<file path="config.mk">
export PLATFORM = asap7
export DESIGN_NAME = mode_request_initiator
export DESIGN_NICKNAME = d
export VERILOG_FILES = /design/src/rtl/mode_pkg.sv /design/src/rtl/btn_debounce.sv /design/src/rtl/mode_request_initiator.sv
export SDC_FILE = /design/constraint.sdc
export NUM_CORES = 1
export LEC_CHECK = 0
export BUFFER_PORTS_ARGS = -buffer_cell BUFx4_ASAP7_75t_R
export CORE_MARGIN = 0.75
export CORE_UTILIZATION = 50
export CORNER = WC
export DETAILED_ROUTE_END_ITERATION = 16
export GPL_TIMING_DRIVEN = 0
export HOLD_SLACK_MARGIN = 5.0
export PLACE_DENSITY = 0.73
export SLEW_MARGIN = 20
export SYNTH_ARGS = -nofsm -noshare
export SYNTH_HDL_FRONTEND = slang
export SYNTH_SLANG_ARGS = --single-unit
</file>
<file path="constraint.sdc">
# times in ps, capacitances in fF
create_clock -name clk -period 605 [get_ports clk]
set_clock_uncertainty 15 [all_clocks]
set_input_delay 90.75 -clock clk [delete_from_list [all_inputs] [get_ports clk]]
set_output_delay 90.75 -clock clk [all_outputs]
set_load 1 [all_outputs]
</file>
<file path="src/rtl/mode_pkg.sv">
// Shared mode codes, initiator state encoding and feedback helpers for the
// mode-selection initiator.
package mode_pkg;

    localparam logic [1:0] MODE_NONE   = 2'b00;
    localparam logic [1:0] MODE_LEARN  = 2'b01;
    localparam logic [1:0] MODE_ASSESS = 2'b10;
    localparam logic [1:0] MODE_GAME   = 2'b11;

    typedef enum logic [2:0] {
        IDLE,
        ISSUE,
        WAIT_ACK,
        DONE,
        ERROR
    } init_state_t;

    // Feedback order is {l_m, a_m, g_m}.
    function automatic logic [2:0] expected_fb(input logic [1:0] mode);
        logic [2:0] fb;
        case (mode)
            MODE_LEARN:  fb = 3'b100;
            MODE_ASSESS: fb = 3'b010;
            MODE_GAME:   fb = 3'b001;
            default:     fb = 3'b000;
        endcase
        return fb;
    endfunction

    // True when the responder claims more than one mode at once.
    function automatic logic multi_hot(input logic [2:0] fb);
        return (fb[2] & fb[1]) | (fb[2] & fb[0]) | (fb[1] & fb[0]);
    endfunction

    // Candidate cycling skips MODE_NONE.
    function automatic logic [1:0] next_cand(input logic [1:0] mode);
        return (mode == MODE_GAME) ? MODE_LEARN : mode + 2'b01;
    endfunction

endpackage

</file>
<file path="src/rtl/btn_debounce.sv">
// Counts consecutive high samples of a raw button and emits exactly one
// registered press pulse per hold once DEBOUNCE_CYCLES samples are seen.
module btn_debounce #(
    parameter int DEBOUNCE_CYCLES = 4
) (
    input  logic clk,
    input  logic rst,
    input  logic raw,
    output logic press
);

    localparam int CW = $clog2(DEBOUNCE_CYCLES + 1);
    localparam logic [CW-1:0] CNT_MAX  = CW'(DEBOUNCE_CYCLES);
    localparam logic [CW-1:0] CNT_FIRE = CW'(DEBOUNCE_CYCLES - 1);

    logic [CW-1:0] cnt;

    // NOTE: state registers use <= so every flop samples pre-edge values;
    // blocking assignments here would make cnt and press order-dependent.
    always_ff @(posedge clk) begin
        if (rst) begin
            cnt   <= '0;
            press <= 1'b0;
        end else begin
            // Fires only on the step into CNT_MAX; saturation blocks repeats.
            press <= raw && (cnt == CNT_FIRE);
            if (!raw) begin
                cnt <= '0;
            end else if (cnt != CNT_MAX) begin
                cnt <= cnt + CW'(1);
            end
        end
    end

endmodule

</file>
<file path="src/rtl/mode_request_initiator.sv">
// Button-driven initiator: debounces the trainer buttons, issues a one-cycle
// load request to the mode-selection responder and checks its feedback.
module mode_request_initiator
    import mode_pkg::*;
#(
    parameter int DEBOUNCE_CYCLES = 4,
    parameter int ACK_TIMEOUT     = 8,
    parameter int MAX_RETRY       = 2
) (
    input  logic       clk,
    input  logic       rst,
    input  logic       btn_next,
    input  logic       btn_confirm,
    input  logic       btn_clear,
    input  logic       l_m,
    input  logic       a_m,
    input  logic       g_m,
    output logic       mode_selector,
    output logic       pass_load,
    output logic [1:0] mode_ip,
    output logic [1:0] cand_mode,
    output logic       busy,
    output logic       done,
    output logic       err
);

    localparam int TW = $clog2(ACK_TIMEOUT + 1);
    localparam int RW = (MAX_RETRY < 1) ? 1 : $clog2(MAX_RETRY + 1);
    localparam logic [TW-1:0] TIMER_LAST = TW'(ACK_TIMEOUT - 1);
    localparam logic [RW-1:0] RETRY_MAX  = RW'(MAX_RETRY);

    logic press_next;
    logic press_confirm;
    logic press_clear;

    btn_debounce #(.DEBOUNCE_CYCLES(DEBOUNCE_CYCLES)) u_db_next (
        .clk   (clk),
        .rst   (rst),
        .raw   (btn_next),
        .press (press_next)
    );

    btn_debounce #(.DEBOUNCE_CYCLES(DEBOUNCE_CYCLES)) u_db_confirm (
        .clk   (clk),
        .rst   (rst),
        .raw   (btn_confirm),
        .press (press_confirm)
    );

    btn_debounce #(.DEBOUNCE_CYCLES(DEBOUNCE_CYCLES)) u_db_clear (
        .clk   (clk),
        .rst   (rst),
        .raw   (btn_clear),
        .press (press_clear)
    );

    init_state_t   state, state_d;
    logic [1:0]    req, req_d;
    logic [1:0]    cand, cand_d;
    logic [TW-1:0] timer, timer_d;
    logic [RW-1:0] retry, retry_d;
    logic [2:0]    fb;

    assign fb        = {l_m, a_m, g_m};
    assign cand_mode = cand;

    always_ff @(posedge clk) begin
        if (rst) begin
            state <= IDLE;
            req   <= MODE_NONE;
            cand  <= MODE_LEARN;
            timer <= '0;
            retry <= '0;
        end else begin
            state <= state_d;
            req   <= req_d;
            cand  <= cand_d;
            timer <= timer_d;
            retry <= retry_d;
        end
    end

    // NOTE: every signal written here gets a default first, so no path
    // through the case can leave one unassigned and infer a latch.
    always_comb begin
        state_d       = state;
        req_d         = req;
        cand_d        = cand;
        timer_d       = timer;
        retry_d       = retry;
        mode_selector = 1'b0;
        pass_load     = 1'b0;
        mode_ip       = MODE_NONE;
        busy          = 1'b0;
        done          = 1'b0;
        err           = 1'b0;

        case (state)
            IDLE: begin
                // clear > confirm > next; lower-priority pulses are dropped.
                if (press_clear) begin
                    req_d   = MODE_NONE;
                    retry_d = '0;
                    state_d = ISSUE;
                end else if (press_confirm) begin
                    req_d   = cand;
                    retry_d = '0;
                    state_d = ISSUE;
                end else if (press_next) begin
                    cand_d = next_cand(cand);
                end
            end

            ISSUE: begin
                mode_selector = 1'b1;
                pass_load     = 1'b1;
                mode_ip       = req;
                busy          = 1'b1;
                timer_d       = '0;
                state_d       = WAIT_ACK;
            end

            WAIT_ACK: begin
                mode_selector = 1'b1;
                mode_ip       = req;
                busy          = 1'b1;
                // A contradictory responder outranks both match and timeout.
                if (multi_hot(fb)) begin
                    state_d = ERROR;
                end else if (fb == expected_fb(req)) begin
                    state_d = DONE;
                end else if (timer == TIMER_LAST) begin
                    if (retry < RETRY_MAX) begin
                        retry_d = retry + RW'(1);
                        state_d = ISSUE;
                    end else begin
                        state_d = ERROR;
                    end
                end else begin
                    timer_d = timer + TW'(1);
                end
            end

            DONE: begin
                done    = 1'b1;
                retry_d = '0;
                state_d = IDLE;
            end

            ERROR: begin
                err = 1'b1;
                if (press_clear) begin
                    state_d = IDLE;
                end
            end

            default: begin
                state_d = IDLE;
            end
        endcase
    end

endmodule

</file>
# Word-level counts from Yosys, hierarchy flattened
# Index checks and enable logic that the tools add are counted.
[op_classes]
n_mux = 30
add_sub_neg = 6
magnitude_cmp = 1
n_reduce_logical = 16
n_eq_ne = 24
bitwise = 10
[ops]
columns = ["operator", "count"]
rows = [
  ["$mux 3", 9],
  ["$mux 2", 10],
  ["$eq 3x2->1 const B", 5],
  ["$mux 4", 3],
  ["$pmux 3 s4", 1],
  ["$ne 2x2->1 const B", 5],
  ["$add 3x1->3 const B", 3],
  ["$ne 3x3->1 const B", 3],
  ["$pmux 3 s3", 1],
  ["$pmux 4 s2", 1],
  ["$reduce_and 4->1", 2],
  ["$reduce_or 2->1", 4],
  ["$eq 2x2->1 const B", 3],
  ["$pmux 2 s3", 1],
  ["$reduce_and 6->1", 1],
  ["$not 1->1", 5],
  ["$add 2x1->2 const B", 2],
  ["$add 4x1->4 const B", 1],
  ["$eq 4x3->1 const B", 1],
  ["$mux 1", 4],
  ["$ne 4x4->1 const B", 1],
  ["$reduce_bool 2->1", 2],
  ["$and 1x1->1", 3],
  ["$eq 3x1->1 const B", 1],
  ["other kinds (12)", 15],
]
[totals]
out_inout_bits = 9
wordCells = 98
inputBits = 8
reg_bits = 25

# Logic depth before layout (Yosys ltp)
# Gate-level depths: netlist of run 1.
[depth]
ltp_word = 9
mapped_depth = 7
depth_no_buf = 5

# Hierarchy
# From an unflattened synthesis of run 1, not the netlist that was laid out.
[unflattened]
hier_cells = 159
area_unflattened_um2 = 20.135
[modules_own_cells]
columns = ["module", "cells_each", "seq_area_each_um2", "area_each_um2", "instances"]
rows = [
  ["mode_request_initiator", 111, 3.791, 12.962, 1],
  ["btn_debounce", 16, 1.166, 2.391, 3],
]

# Worst setup path before layout of run 1
# No wires, ideal clock.
[synth_path]
kind = "register to output"
start = "register state[0]"
end = "output port mode_ip[0]"
required_ps = 499.2
path_stages_with_launch = 7
t_arrival_ps = 316.4
slack_ps = 182.9
n_path_buf = 2
cell_sequence = "DFFHQNx1 INVx1 AND3x1 BUFx2 OR2x2 BUFx2 AND2x2"
[synth_via]
elab_chain_len = 3
[synth_rtl]
columns = ["item", "line", "rtl"]
rows = [
  ["start: declaration", "mode_request_initiator.sv:57", "init_state_t state, state_d;"],
  ["start signal: assignment", "mode_request_initiator.sv:75", "state <= state_d;"],
  ["$eq 3x2->1 / $eq 3x1->1 (equally long branches)", "mode_request_initiator.sv:98", "case (state)"],
  ["$reduce_or 2->1 (no source line) *", "-", ""],
  ["$mux 2 *", "mode_request_initiator.sv:98", ""],
  ["end: declaration", "mode_request_initiator.sv:20", "output logic [1:0] mode_ip,"],
]
# Every way passes the cells marked *; elsewhere a longest branch is shown, timed or not.

# Worst setup path after layout of run 1
[layout_path]
start = "register state[0]"
end = "output port mode_ip[1]"
# Same word-level chain as after synthesis.

==> results.txt, run 1 <==
----------------------------------------------------
[STA]
  RSZ-0062 raised after global routing ... false
  Final worst path period need ... between 500 and 600 ps
  Number of pins with negative max-slew slack in the final report ... 0
  Total of endpoints with negative setup slack in the final report ... 0
  Highest Clock Rate ... 1760 MHz
  Share of the clock period used by the worst path ... 0.939
  Slew HR ... 0.691
  Slack of the critical path ... about 37 ps
  Worst Tran Pin Value ... approximately 99 ps
  Total count of hold-check failures in the final report ... 0
  TNS Setup ... 0 ps

[Routing]
  Length of routed M4 wiring ... between 10 and 15 um
  M3 routed WL ... roughly 170 um
  DRT iter0 DRCs ... 27
  Post-detailed-route count of antenna-violating nets ... 0
  Number of design rule violations left after detail routing ... 0
  Top layer reached by signal wires ... M5
  First-pass DRT Iterations ... 3
  Post-DR wirelength/cell ... about 1.5 um
  Via total after detailed routing ... approximately 1.4k
  Routed via count divided by cell count ... roughly 6.2
  Post-Route WL ... ~340 um
  Post-route M2 wirelength ... about 140 um

[CTS]
  Post-cts resize count ... 0
  Number of buffers between clock root and the deepest sink ... 2
  Num CTS Buffers ... 3
  Maximum level of the CTS H-tree ... 1
  Clock edge transition at the registers on the reported setup and hold paths ... approximately 69 ps
  Post-CTS setup-driven buffer insertion count ... 0
  Source-to-sink clock delay at the later pin of the worst-skew pair ... ~76 ps
  Count of clock tree sinks ... 25
  Number of hold buffers added after cts ... 0
  Clock tree root buffer cell ... BUFx2_ASAP7_75t_R
  TritonCTS clock tree ... built

[Setup path]
  Cell Chain, Critical Path ... INVx1, AND3x1, BUFx2, OR2x2, BUFx2, AND2x2, BUFx4
  Slowest stage cell on the critical path ... DFFHQNx1_ASAP7_75t_R
  Endpoint kind of the worst setup timing path ... output port
  Crit-path most repeated cell ... BUFx2_ASAP7_75t_R
  Worst setup path category ... register to output port
  Crit-path max FO ... 7
  Worst endpoint required time ... 499 ps
  Data arrival time of the critical path ... 463 ps
  Highest cell delay on the worst timing path ... around 120 ps
  Sort of element at the start of the critical path ... register

[Finish]
  Final net count ... ~190
  Layout cell share with drive strength beyond 1 ... 0.401
  Share of the core filled with cells in the final layout ... 0.586
  Fill cells ... ~220
  Synth-to-layout area growth ... 15.1%
  Most frequent standard cell in the layout excluding fill and tap cells ... DFFHQNx1_ASAP7_75t_R
  Number of diodes added for antenna fixing ... 0
  Area taken by multi-input logic gates ... 12.4 um^2
  Cell Count, Final, Fillers Out ... 230
  Register Area ... ~7.3 um^2
  Commonest cells after routing, fill and taps aside ... 25 x DFFHQNx1_ASAP7_75t_R, 15 x INVx1_ASAP7_75t_R, 14 x BUFx4_ASAP7_75t_R

[Global route]
  Vias in the first global route ... between 1k and 1.5k
  Maximum number of pins on one net before global-route repair ... 15
  First-pass GRT wire length ... approximately 570 um
  Tot GR Track Use ... 0.0670
  Remaining global-route overflow ... 0

[Yosys]
  Post-synth top area cell ... DFFHQNx1_ASAP7_75t_R
  Mean post-synth cell area ... 0.131 um^2
  Number of different library cells in the post-synthesis netlist ... 33
  Synthesized instance count ... ~160
  Share of Yosys cell area claimed by the top area cell type ... 0.338
  Top area cells in the synthesized netlist ... DFFHQNx1_ASAP7_75t_R 34%, AND3x1_ASAP7_75t_R 4.9%, AND2x2_ASAP7_75t_R 4.5%
  Share of synthesized area occupied by flip-flops and latches ... 0.338
  Cell area after synthesis ... 21.5 um^2
  Ys Warns ... 1
  Synth Register Bits ... 25
  Mapped Nets ... 172

[Floorplanning]
  Starting Density ... 0.509
  Number of ports placed on the die boundary ... 17
  Core region area ... 42.3 um^2
  Die area ... 65.0 um^2
  Row Count ... 24
  Die span in x ... 8.06 um
  Chip height ... between 8 and 9 um

[Pwr]
  Internal cell power ... around 52 uW
  Proportion of power drawn by flip-flops and latches ... 0.583
  Net switching power of the design ... around 15 uW
  Power per unit of standard cell area ... 2730 nW/um^2
  Fraction of power spent switching nets ... 0.227
  Highest ir drop seen on vdd ... roughly 0.8 mV
  Combinational group share of total power ... 0.103
  Leakage power summed over all cells ... 0.352 uW
  Portion of total power attributed to the clock network ... 0.314

[Placed design]
  Routability-driven placement congestion ratio ... about 0.52
  Count of placed standard cells including taps ... about 230
  Sum of net half-perimeters after detailed placement ... between 200 and 300 um
  Port Buffer Count ... 14
  Setup slack at placement ... between 100 and 150 ps

[Status]
  Outcome ... finished clean

[Run]
  Reported max-cap violation count ... 0

[Hold path]
  Min-delay worst type ... input port to register

----------------------------------------------------
## final timing paths
kind / startpoint / cells after the start / slack, ps / endpoint
worst max-delay path: state[0]$_SDFFE_PP0P_ / 7 / 37 / mode_ip[1]
worst min-delay path: btn_confirm / 2 / 24 / u_db_confirm.cnt[1]$_SDFFE_PP0P_
worst max register to register: state[0]$_SDFFE_PP0P_ / 7 / 173 / state[1]$_SDFFE_PP0P_
worst min register to register: timer[3]$_SDFFE_PP0P_ / 1 / 77 / timer[3]$_SDFFE_PP0P_
## power groups by stage
stage / Combinational, uW / Sequential, uW / Clock (uW)
after global placement: 6.84 / 41.0 / 0
final: 6.96 / 39.4 / 21.2
after floorplan: 5.42 / 41.0 / 0
after CTS: 6.98 / 39.4 / 21.3
after detailed placement: 6.96 / 41.0 / 0
after global routing: 7.32 / 39.5 / 22.1
## cell usage after synthesis
| master | number |
|---|---|
| NAND2x2_ASAP7_75t_R | 1 |
| XNOR2x2_ASAP7_75t_R | 3 |
| AND3x2_ASAP7_75t_R | 2 |
| AOI21x1_ASAP7_75t_R | 8 |
| OR2x2_ASAP7_75t_R | 4 |
| OR3x1_ASAP7_75t_R | 8 |
| OA21x2_ASAP7_75t_R | 3 |
| BUFx3_ASAP7_75t_R | 1 |
| NOR2x1_ASAP7_75t_R | 5 |
| AO33x2_ASAP7_75t_R | 1 |
| AND2x2_ASAP7_75t_R | 11 |
| OR4x1_ASAP7_75t_R | 4 |
| XNOR2x1_ASAP7_75t_R | 2 |
| AND2x4_ASAP7_75t_R | 1 |
| AO21x1_ASAP7_75t_R | 10 |
| OA211x2_ASAP7_75t_R | 7 |
| BUFx6f_ASAP7_75t_R | 3 |
| NAND2x1_ASAP7_75t_R | 6 |
| AND3x1_ASAP7_75t_R | 12 |
| NOR3x1_ASAP7_75t_R | 3 |
| AND4x1_ASAP7_75t_R | 4 |
| BUFx2_ASAP7_75t_R | 7 |
| DFFHQNx1_ASAP7_75t_R | 25 |
| XOR2x2_ASAP7_75t_R | 3 |
| AOI211x1_ASAP7_75t_R | 2 |
| AO211x2_ASAP7_75t_R | 2 |
| OR5x1_ASAP7_75t_R | 2 |
| AO31x2_ASAP7_75t_R | 1 |
| INVx4_ASAP7_75t_R | 2 |
| OA31x2_ASAP7_75t_R | 2 |
| OAI21x1_ASAP7_75t_R | 3 |
| OR4x2_ASAP7_75t_R | 1 |
| INVx1_ASAP7_75t_R | 15 |
## per-layer routing
layer / global-route usage / vias up
M6: 0 / 0
M7: 0 / -
M1: - / 600
M3: 0.143 / 48
M4: 0.0151 / 11
M2: 0.141 / 767
M5: 0.0233 / 0
## sequential cells by signal, summed over array words and instances (netlist names)
signal	count
u_db_clear.press	1
cand_mode	2
u_db_confirm.press	1
state	3
retry	2
timer	4
u_db_next.cnt	3
u_db_clear.cnt	3
u_db_confirm.cnt	3
req	2
u_db_next.press	1
## layout make-up
| cell class | count | area share |
|---|---|---|
| Clock buffer | 4 | 0.0170 |
| Inverter | 17 | 0.0335 |
| Sequential cell | 25 | 0.294 |
| Timing Repair Buffer | 14 | 0.0576 |
| Tap cell | 48 | 0.0564 |
| Multi-Input combinational cell | 111 | 0.500 |
| Buffer | 11 | 0.0417 |
## critical path, delay by kind of cell, from the launching register on
family,cells,cell delay (ps)
AND/OR/NAND/NOR,3,113
flip-flops,1,124
buffers and inverters,4,151
## per-stage QoR
stage	instance area (um^2)	hold WS, ps	power [uW]
2_1_floorplan	21.5	73.7	46.4
3_3_place_gp	24.4	75.8	47.8
3_5_place_dp	24.4	77.9	48.0
4_1_cts	24.8	23.9	67.7
5_1_grt	24.8	21.1	68.9
6_report	24.8	24.4	67.6
## cells by family after synthesis
logic type,count (synthesis),synth area share
buffers and inverters,28,0.0866
AO/OA/AOI/OAI,39,0.228
XOR/XNOR,8,0.0609
AND/OR/NAND/NOR,64,0.286
flip-flops,25,0.338
(Power assumes the default switching activity.)
==> run 2: changes to the inputs <==
--- a/config.mk
+++ b/config.mk
@@ -10,7 +10,6 @@
 export CORE_UTILIZATION = 50
 export CORNER = WC
 export DETAILED_ROUTE_END_ITERATION = 16
-export GPL_TIMING_DRIVEN = 0
 export HOLD_SLACK_MARGIN = 5.0
 export PLACE_DENSITY = 0.73
 export SLEW_MARGIN = 20
==> results.txt, run 2 (synthesized netlist as in run 1, its figures left out) <==
----------------------------------------------------
[Status]
  Outcome ... finished clean

[Setup path]
  Worst endpoint required time ... approximately 500 ps
  Crit-path max FO ... 11
  Sum of buffers and inverters on the critical path ... 1
  Slowest stage cell on the critical path ... DFFHQNx1_ASAP7_75t_R
  Highest cell delay on the worst timing path ... roughly 150 ps
  Sort of element at the start of the critical path ... register
  Worst setup path category ... register to output port
  Category of cells accounting for the largest share of critical-path delay ... simple AND/OR/NAND/NOR gates
  Data arrival time of the critical path ... ~430 ps
  Endpoint kind of the worst setup timing path ... output port
  Cell Chain, Critical Path ... AND3x1, OR2x2, AND2x2, BUFx4

[Pwr]
  Overall power of the completed layout ... ~62 uW
  Combinational group share of total power ... 0.104
  Proportion of power drawn by flip-flops and latches ... 0.636
  Internal cell power ... roughly 47 uW
  Fraction of power spent switching nets ... 0.231
  Portion of total power attributed to the clock network ... 0.259
  Leakage power summed over all cells ... 0.326 uW
  Power per unit of standard cell area ... approximately 2600 nW/um^2
  Highest ir drop seen on vdd ... approximately 0.75 mV
  Net switching power of the design ... ~14 uW

[Floorplanning]
  Starting Density ... 0.509
  Die span in x ... around 8 um
  Number of ports placed on the die boundary ... 17
  Row Count ... 24
  Core region area ... ~42 um^2
  Die area ... between 60 and 70 um^2
  Chip height ... around 8.1 um

[Finish]
  Number of diodes added for antenna fixing ... 0
  Most frequent standard cell in the layout excluding fill and tap cells ... DFFHQNx1_ASAP7_75t_R
  Layout cell share with drive strength beyond 1 ... 0.370
  Largest register FFs ... 4
  Final net count ... 182
  Commonest cells after routing, fill and taps aside ... 25 x DFFHQNx1_ASAP7_75t_R, 16 x BUFx4_ASAP7_75t_R, 15 x INVx1_ASAP7_75t_R
  Register ranked first by flip-flop count ... timer
  Synth-to-layout area growth ... 10.6%

[Routing]
  First-pass DRT Iterations ... 2
  Length of routed M4 wiring ... ~22 um
  M3 routed WL ... roughly 170 um
  Via total after detailed routing ... between 1k and 1.5k
  Post-DR wirelength/cell ... 1.51 um
  DRT iter0 DRCs ... 38
  Routed via count divided by cell count ... between 6 and 7
  Post-route M2 wirelength ... about 130 um
  Number of design rule violations left after detail routing ... 0
  Post-Route WL ... 334 um
  Post-detailed-route count of antenna-violating nets ... 0

[STA]
  Slew HR ... 0.529
  TNS Setup ... 0 ps
  Final worst path period need ... between 500 and 600 ps
  Total of endpoints with negative setup slack in the final report ... 0
  Total count of hold-check failures in the final report ... 0
  Number of pins with negative max-slew slack in the final report ... 0
  Share of the clock period used by the worst path ... 0.887
  RSZ-0062 raised after global routing ... false
  Worst Tran Pin Value ... ~150 ps
  Highest Clock Rate ... around 1900 MHz

[CTS]
  Count of clock tree sinks ... 25
  TritonCTS clock tree ... built
  Number of buffers between clock root and the deepest sink ... 2
  Post-CTS setup-driven buffer insertion count ... 0
  Number of hold buffers added after cts ... 0
  Clock tree root buffer cell ... BUFx2_ASAP7_75t_R
  Source-to-sink clock delay at the later pin of the worst-skew pair ... 73 ps
  Post-cts resize count ... 0
  Num CTS Buffers ... 3
  Maximum level of the CTS H-tree ... 1
  Clock edge transition at the registers on the reported setup and hold paths ... 63 ps

[Hold path]
  Min-delay worst type ... input port to register

[Global route]
  Maximum number of pins on one net before global-route repair ... 14
  Tot GR Track Use ... 0.0668
  Vias in the first global route ... 1336
  First-pass GRT wire length ... about 570 um
  Remaining global-route overflow ... 0

[Placed design]
  Sum of net half-perimeters after detailed placement ... between 200 and 300 um
  Routability-driven placement congestion ratio ... between 0.5 and 0.6
  Port Buffer Count ... 16

[Run]
  Reported max-cap violation count ... 0

----------------------------------------------------
==> run 2: cell types whose count changed in the layout (fill, tap and decap cells not counted), sizes merged <==
cell	delta
BUF	-9
==> run 2: worst reg2reg max path: stages, from the launching register on <==
cell	delay, ps
DFFHQNx1_ASAP7_75t_R	151
NOR2x1_ASAP7_75t_R	46
OA31x2_ASAP7_75t_R	52
AO33x2_ASAP7_75t_R	62
OA211x2_ASAP7_75t_R	56
OA21x2_ASAP7_75t_R	37
==> run 2: metal layers <==
layer	vias up	GRT usage	part of all wire
M1	585	-	-
M7	-	0	0
M3	70	0.137	0.51
M2	760	0.146	0.39
M6	0	0	0
M4	11	0.0151	0.066
M5	0	0.0239	0.024
==> run 2: final timing paths <==
check,cells past startpoint,slack (ps),from,end
max,4,69,state[1]$_SDFFE_PP0P_,mode_ip[0]
min reg2reg,1,74,timer[3]$_SDFFE_PP0P_,timer[3]$_SDFFE_PP0P_
min,2,30,btn_confirm,u_db_confirm.cnt[1]$_SDFFE_PP0P_
max reg2reg,5,186,state[1]$_SDFFE_PP0P_,state[2]$_SDFFE_PP0P_
==> run 2: power by group through the flow <==
| stage | logic, uW | clock network (uW) | registers, uW |
|---|---|---|---|
| floorplan | 5.42 | 0 | 41.0 |
| global placement | 6.34 | 0 | 41.0 |
| detailed placement | 6.44 | 0 | 41.0 |
| CTS | 6.48 | 16.4 | 39.4 |
| global route | 6.76 | 17.5 | 39.5 |
| finish | 6.45 | 16.0 | 39.4 |
==> run 2: final cells by class <==
type / count / area [um^2]
Fill cell: 224 / 18.5
Multi-Input combinational cell: 111 / 12.4
Sequential cell: 25 / 7.29
Timing Repair Buffer: 16 / 1.63
Tap cell: 48 / 1.40
Inverter: 17 / 0.831
Clock buffer: 4 / 0.292
==> run 2: stage by stage <==
stage                util  instances  area [um^2]  worst slack [ps]  hold slack [ps]
CTS                 0.563        221         23.8              67.3             29.2
finish              0.563        221         23.8              68.6             30.0
global placement    0.556        217         23.5               167             76.4
floorplan               -        164         21.5               183             73.7
detailed placement  0.556        217         23.5               162             76.4
global route        0.563        221         23.8              46.1             24.7
==> run 3: changes to the inputs <==
==> constraint.sdc (replaced) <==
# times in ps, capacitances in fF
create_clock -name clk -period 605 [get_ports clk]
set_clock_uncertainty 15 [all_clocks]
set_input_delay 90.75 -clock clk [delete_from_list [all_inputs] [get_ports clk]]
set_output_delay 90.75 -clock clk [all_outputs]
set_load 5 [all_outputs]
==> results.txt, run 3 (synthesized netlist as in run 1, its figures left out) <==
----------------------------------------------------
[STA]
  Slack of the critical path ... 49.2 ps
  Worst Tran Pin Value ... 159 ps
  TNS Setup ... 0 ps
  Share of the clock period used by the worst path ... 0.919
  Highest Clock Rate ... 1800 MHz
  Number of pins with negative max-slew slack in the final report ... 0
  Total count of hold-check failures in the final report ... 0
  Total of endpoints with negative setup slack in the final report ... 0
  Slew HR ... 0.502
  Final worst path period need ... between 500 and 600 ps
  Min Hold Slack ... about 25 ps
  RSZ-0062 raised after global routing ... false

[Setup path]
  Crit-path max FO ... 11
  Worst-case reg-to-reg path depth ... 5
  Sort of element at the start of the critical path ... register
  Reg-to-Reg Start ... state[1]$_SDFFE_PP0P_
  Data arrival time of the critical path ... 450 ps
  RR Endpoint ... state[2]$_SDFFE_PP0P_
  Worst setup path category ... register to output port
  Worst setup slack for register-to-register paths ... ~180 ps
  Endpoint kind of the worst setup timing path ... output port
  Worst endpoint required time ... about 500 ps

[Finish]
  Cell Count, Final, Fillers Out ... about 220
  Register ranked first by flip-flop count ... timer
  Number of diodes added for antenna fixing ... 0
  Most frequent standard cell in the layout excluding fill and tap cells ... DFFHQNx1_ASAP7_75t_R
  Final net count ... 182
  Fill cells ... around 220
  Synth-to-layout area growth ... 12.3%
  Largest register FFs ... 4
  Commonest cells after routing, fill and taps aside ... 25 x DFFHQNx1_ASAP7_75t_R, 16 x BUFx4_ASAP7_75t_R, 15 x INVx1_ASAP7_75t_R
  Layout cell share with drive strength beyond 1 ... 0.370

[Global route]
  Vias in the first global route ... between 1k and 1.5k
  Maximum number of pins on one net before global-route repair ... 16
  Tot GR Track Use ... 0.0677
  First-pass GRT wire length ... roughly 580 um
  Remaining global-route overflow ... 0

[Placed design]
  Port Buffer Count ... 16
  Sum of net half-perimeters after detailed placement ... between 200 and 300 um
  Setup slack at placement ... 150 ps
  Routability-driven placement congestion ratio ... 0.515
  Count of placed standard cells including taps ... 217

[Floorplanning]
  Row Count ... 24
  Core region area ... ~42 um^2
  Die area ... 65.0 um^2
  Die span in x ... 8.06 um
  Number of ports placed on the die boundary ... 17
  Chip height ... 8.06 um
  Starting Density ... 0.509

[Pwr]
  Leakage power summed over all cells ... roughly 0.33 uW
  Power per unit of standard cell area ... 3080 nW/um^2
  Net switching power of the design ... roughly 15 uW
  Combinational group share of total power ... 0.087
  Highest ir drop seen on vdd ... between 0.9 and 1 mV
  Portion of total power attributed to the clock network ... 0.385
  Proportion of power drawn by flip-flops and latches ... 0.528
  Fraction of power spent switching nets ... 0.205
  Internal cell power ... approximately 59 uW

[CTS]
  Post-CTS setup-driven buffer insertion count ... 0
  Maximum level of the CTS H-tree ... 1
  Clock tree root buffer cell ... BUFx2_ASAP7_75t_R
  TritonCTS clock tree ... built
  Clock edge transition at the registers on the reported setup and hold paths ... about 69 ps
  Num CTS Buffers ... 3
  Post-cts resize count ... 0
  Count of clock tree sinks ... 25
  Source-to-sink clock delay at the later pin of the worst-skew pair ... around 75 ps
  Number of buffers between clock root and the deepest sink ... 2
  Number of hold buffers added after cts ... 0

[Routing]
  Number of design rule violations left after detail routing ... 0
  Post-route M2 wirelength ... 129 um
  Post-Route WL ... ~340 um
  Routed via count divided by cell count ... approximately 6.4
  First-pass DRT Iterations ... 3
  Via total after detailed routing ... between 1k and 1.5k
  M3 routed WL ... about 180 um
  Post-DR wirelength/cell ... around 1.5 um
  DRT iter0 DRCs ... 32
  Post-detailed-route count of antenna-violating nets ... 0
  Length of routed M4 wiring ... 25 um

[Hold path]
  Min-delay worst type ... input port to register
  WHS Endpoint ... u_db_confirm.cnt[1]$_SDFFE_PP0P_
  Start point of the worst hold path ... btn_confirm
  Hold Path Stages ... 2

[Status]
  Outcome ... finished clean

[Run]
  Reported max-cap violation count ... 0

----------------------------------------------------
-- run 3: cell types whose count changed in the layout (fill, tap and decap cells not counted) --
cell                delta
BUFx2_ASAP7_75t_R      -1
BUFx24_ASAP7_75t_R     +1
-- run 3: worst max-delay path by stage --
stage                           from    endpoint  cells past startpoint
5_1_grt        state[1]$_SDFFE_PP0P_  mode_ip[0]                      4
6_report       state[1]$_SDFFE_PP0P_  mode_ip[0]                      4
3_5_place_dp   state[1]$_SDFFE_PP0P_  mode_ip[0]                      4
4_1_cts        state[1]$_SDFFE_PP0P_  mode_ip[0]                      4
2_1_floorplan  state[0]$_SDFFE_PP0P_  mode_ip[0]                      6
3_3_place_gp   state[1]$_SDFFE_PP0P_  mode_ip[1]                      4
-- run 3: metrics by stage --
step                      area, um^2  total power [uW]   util
after global placement          23.5              47.4  0.556
after global routing            24.2              76.7  0.572
after CTS                       24.2              75.0  0.572
after floorplan                 21.5              46.4      -
after detailed placement        23.5              47.5  0.556
final                           24.2              74.7  0.572
-- run 3: routing by layer --
layer  vias up  share of wire  track usage
M1         582              -            -
M2         757           0.38        0.143
M3          64           0.52        0.143
M4          11          0.073       0.0183
M5           0          0.023       0.0219
M6           0              0            0
M7           -              0            0
-- run 3: worst max-delay path, stage by stage, from the launching register on --
cell	delay, ps
DFFHQNx1_ASAP7_75t_R	156
AND3x1_ASAP7_75t_R	90
OR2x2_ASAP7_75t_R	54
AND2x2_ASAP7_75t_R	33
BUFx4_ASAP7_75t_R	41
-- run 3: power by group through the flow --
stage / Combinational [uW] / Sequential, uW / Clock (uW)
2_1_floorplan: 5.47 / 41.0 / 0
3_3_place_gp: 6.40 / 41.0 / 0
3_5_place_dp: 6.49 / 41.0 / 0
4_1_cts: 6.52 / 39.4 / 29.1
5_1_grt: 6.82 / 39.5 / 30.4
6_report: 6.50 / 39.4 / 28.7
-- run 3: final cells by class --
type / instances / area, um^2 / area share
sequential: 25 / 7.29 / 0.301
clock buffer: 4 / 0.656 / 0.0271
timing repair buffer: 16 / 1.63 / 0.0675
inverter: 17 / 0.831 / 0.0343
tap: 48 / 1.40 / 0.0578
multi-input combinational: 111 / 12.4 / 0.512
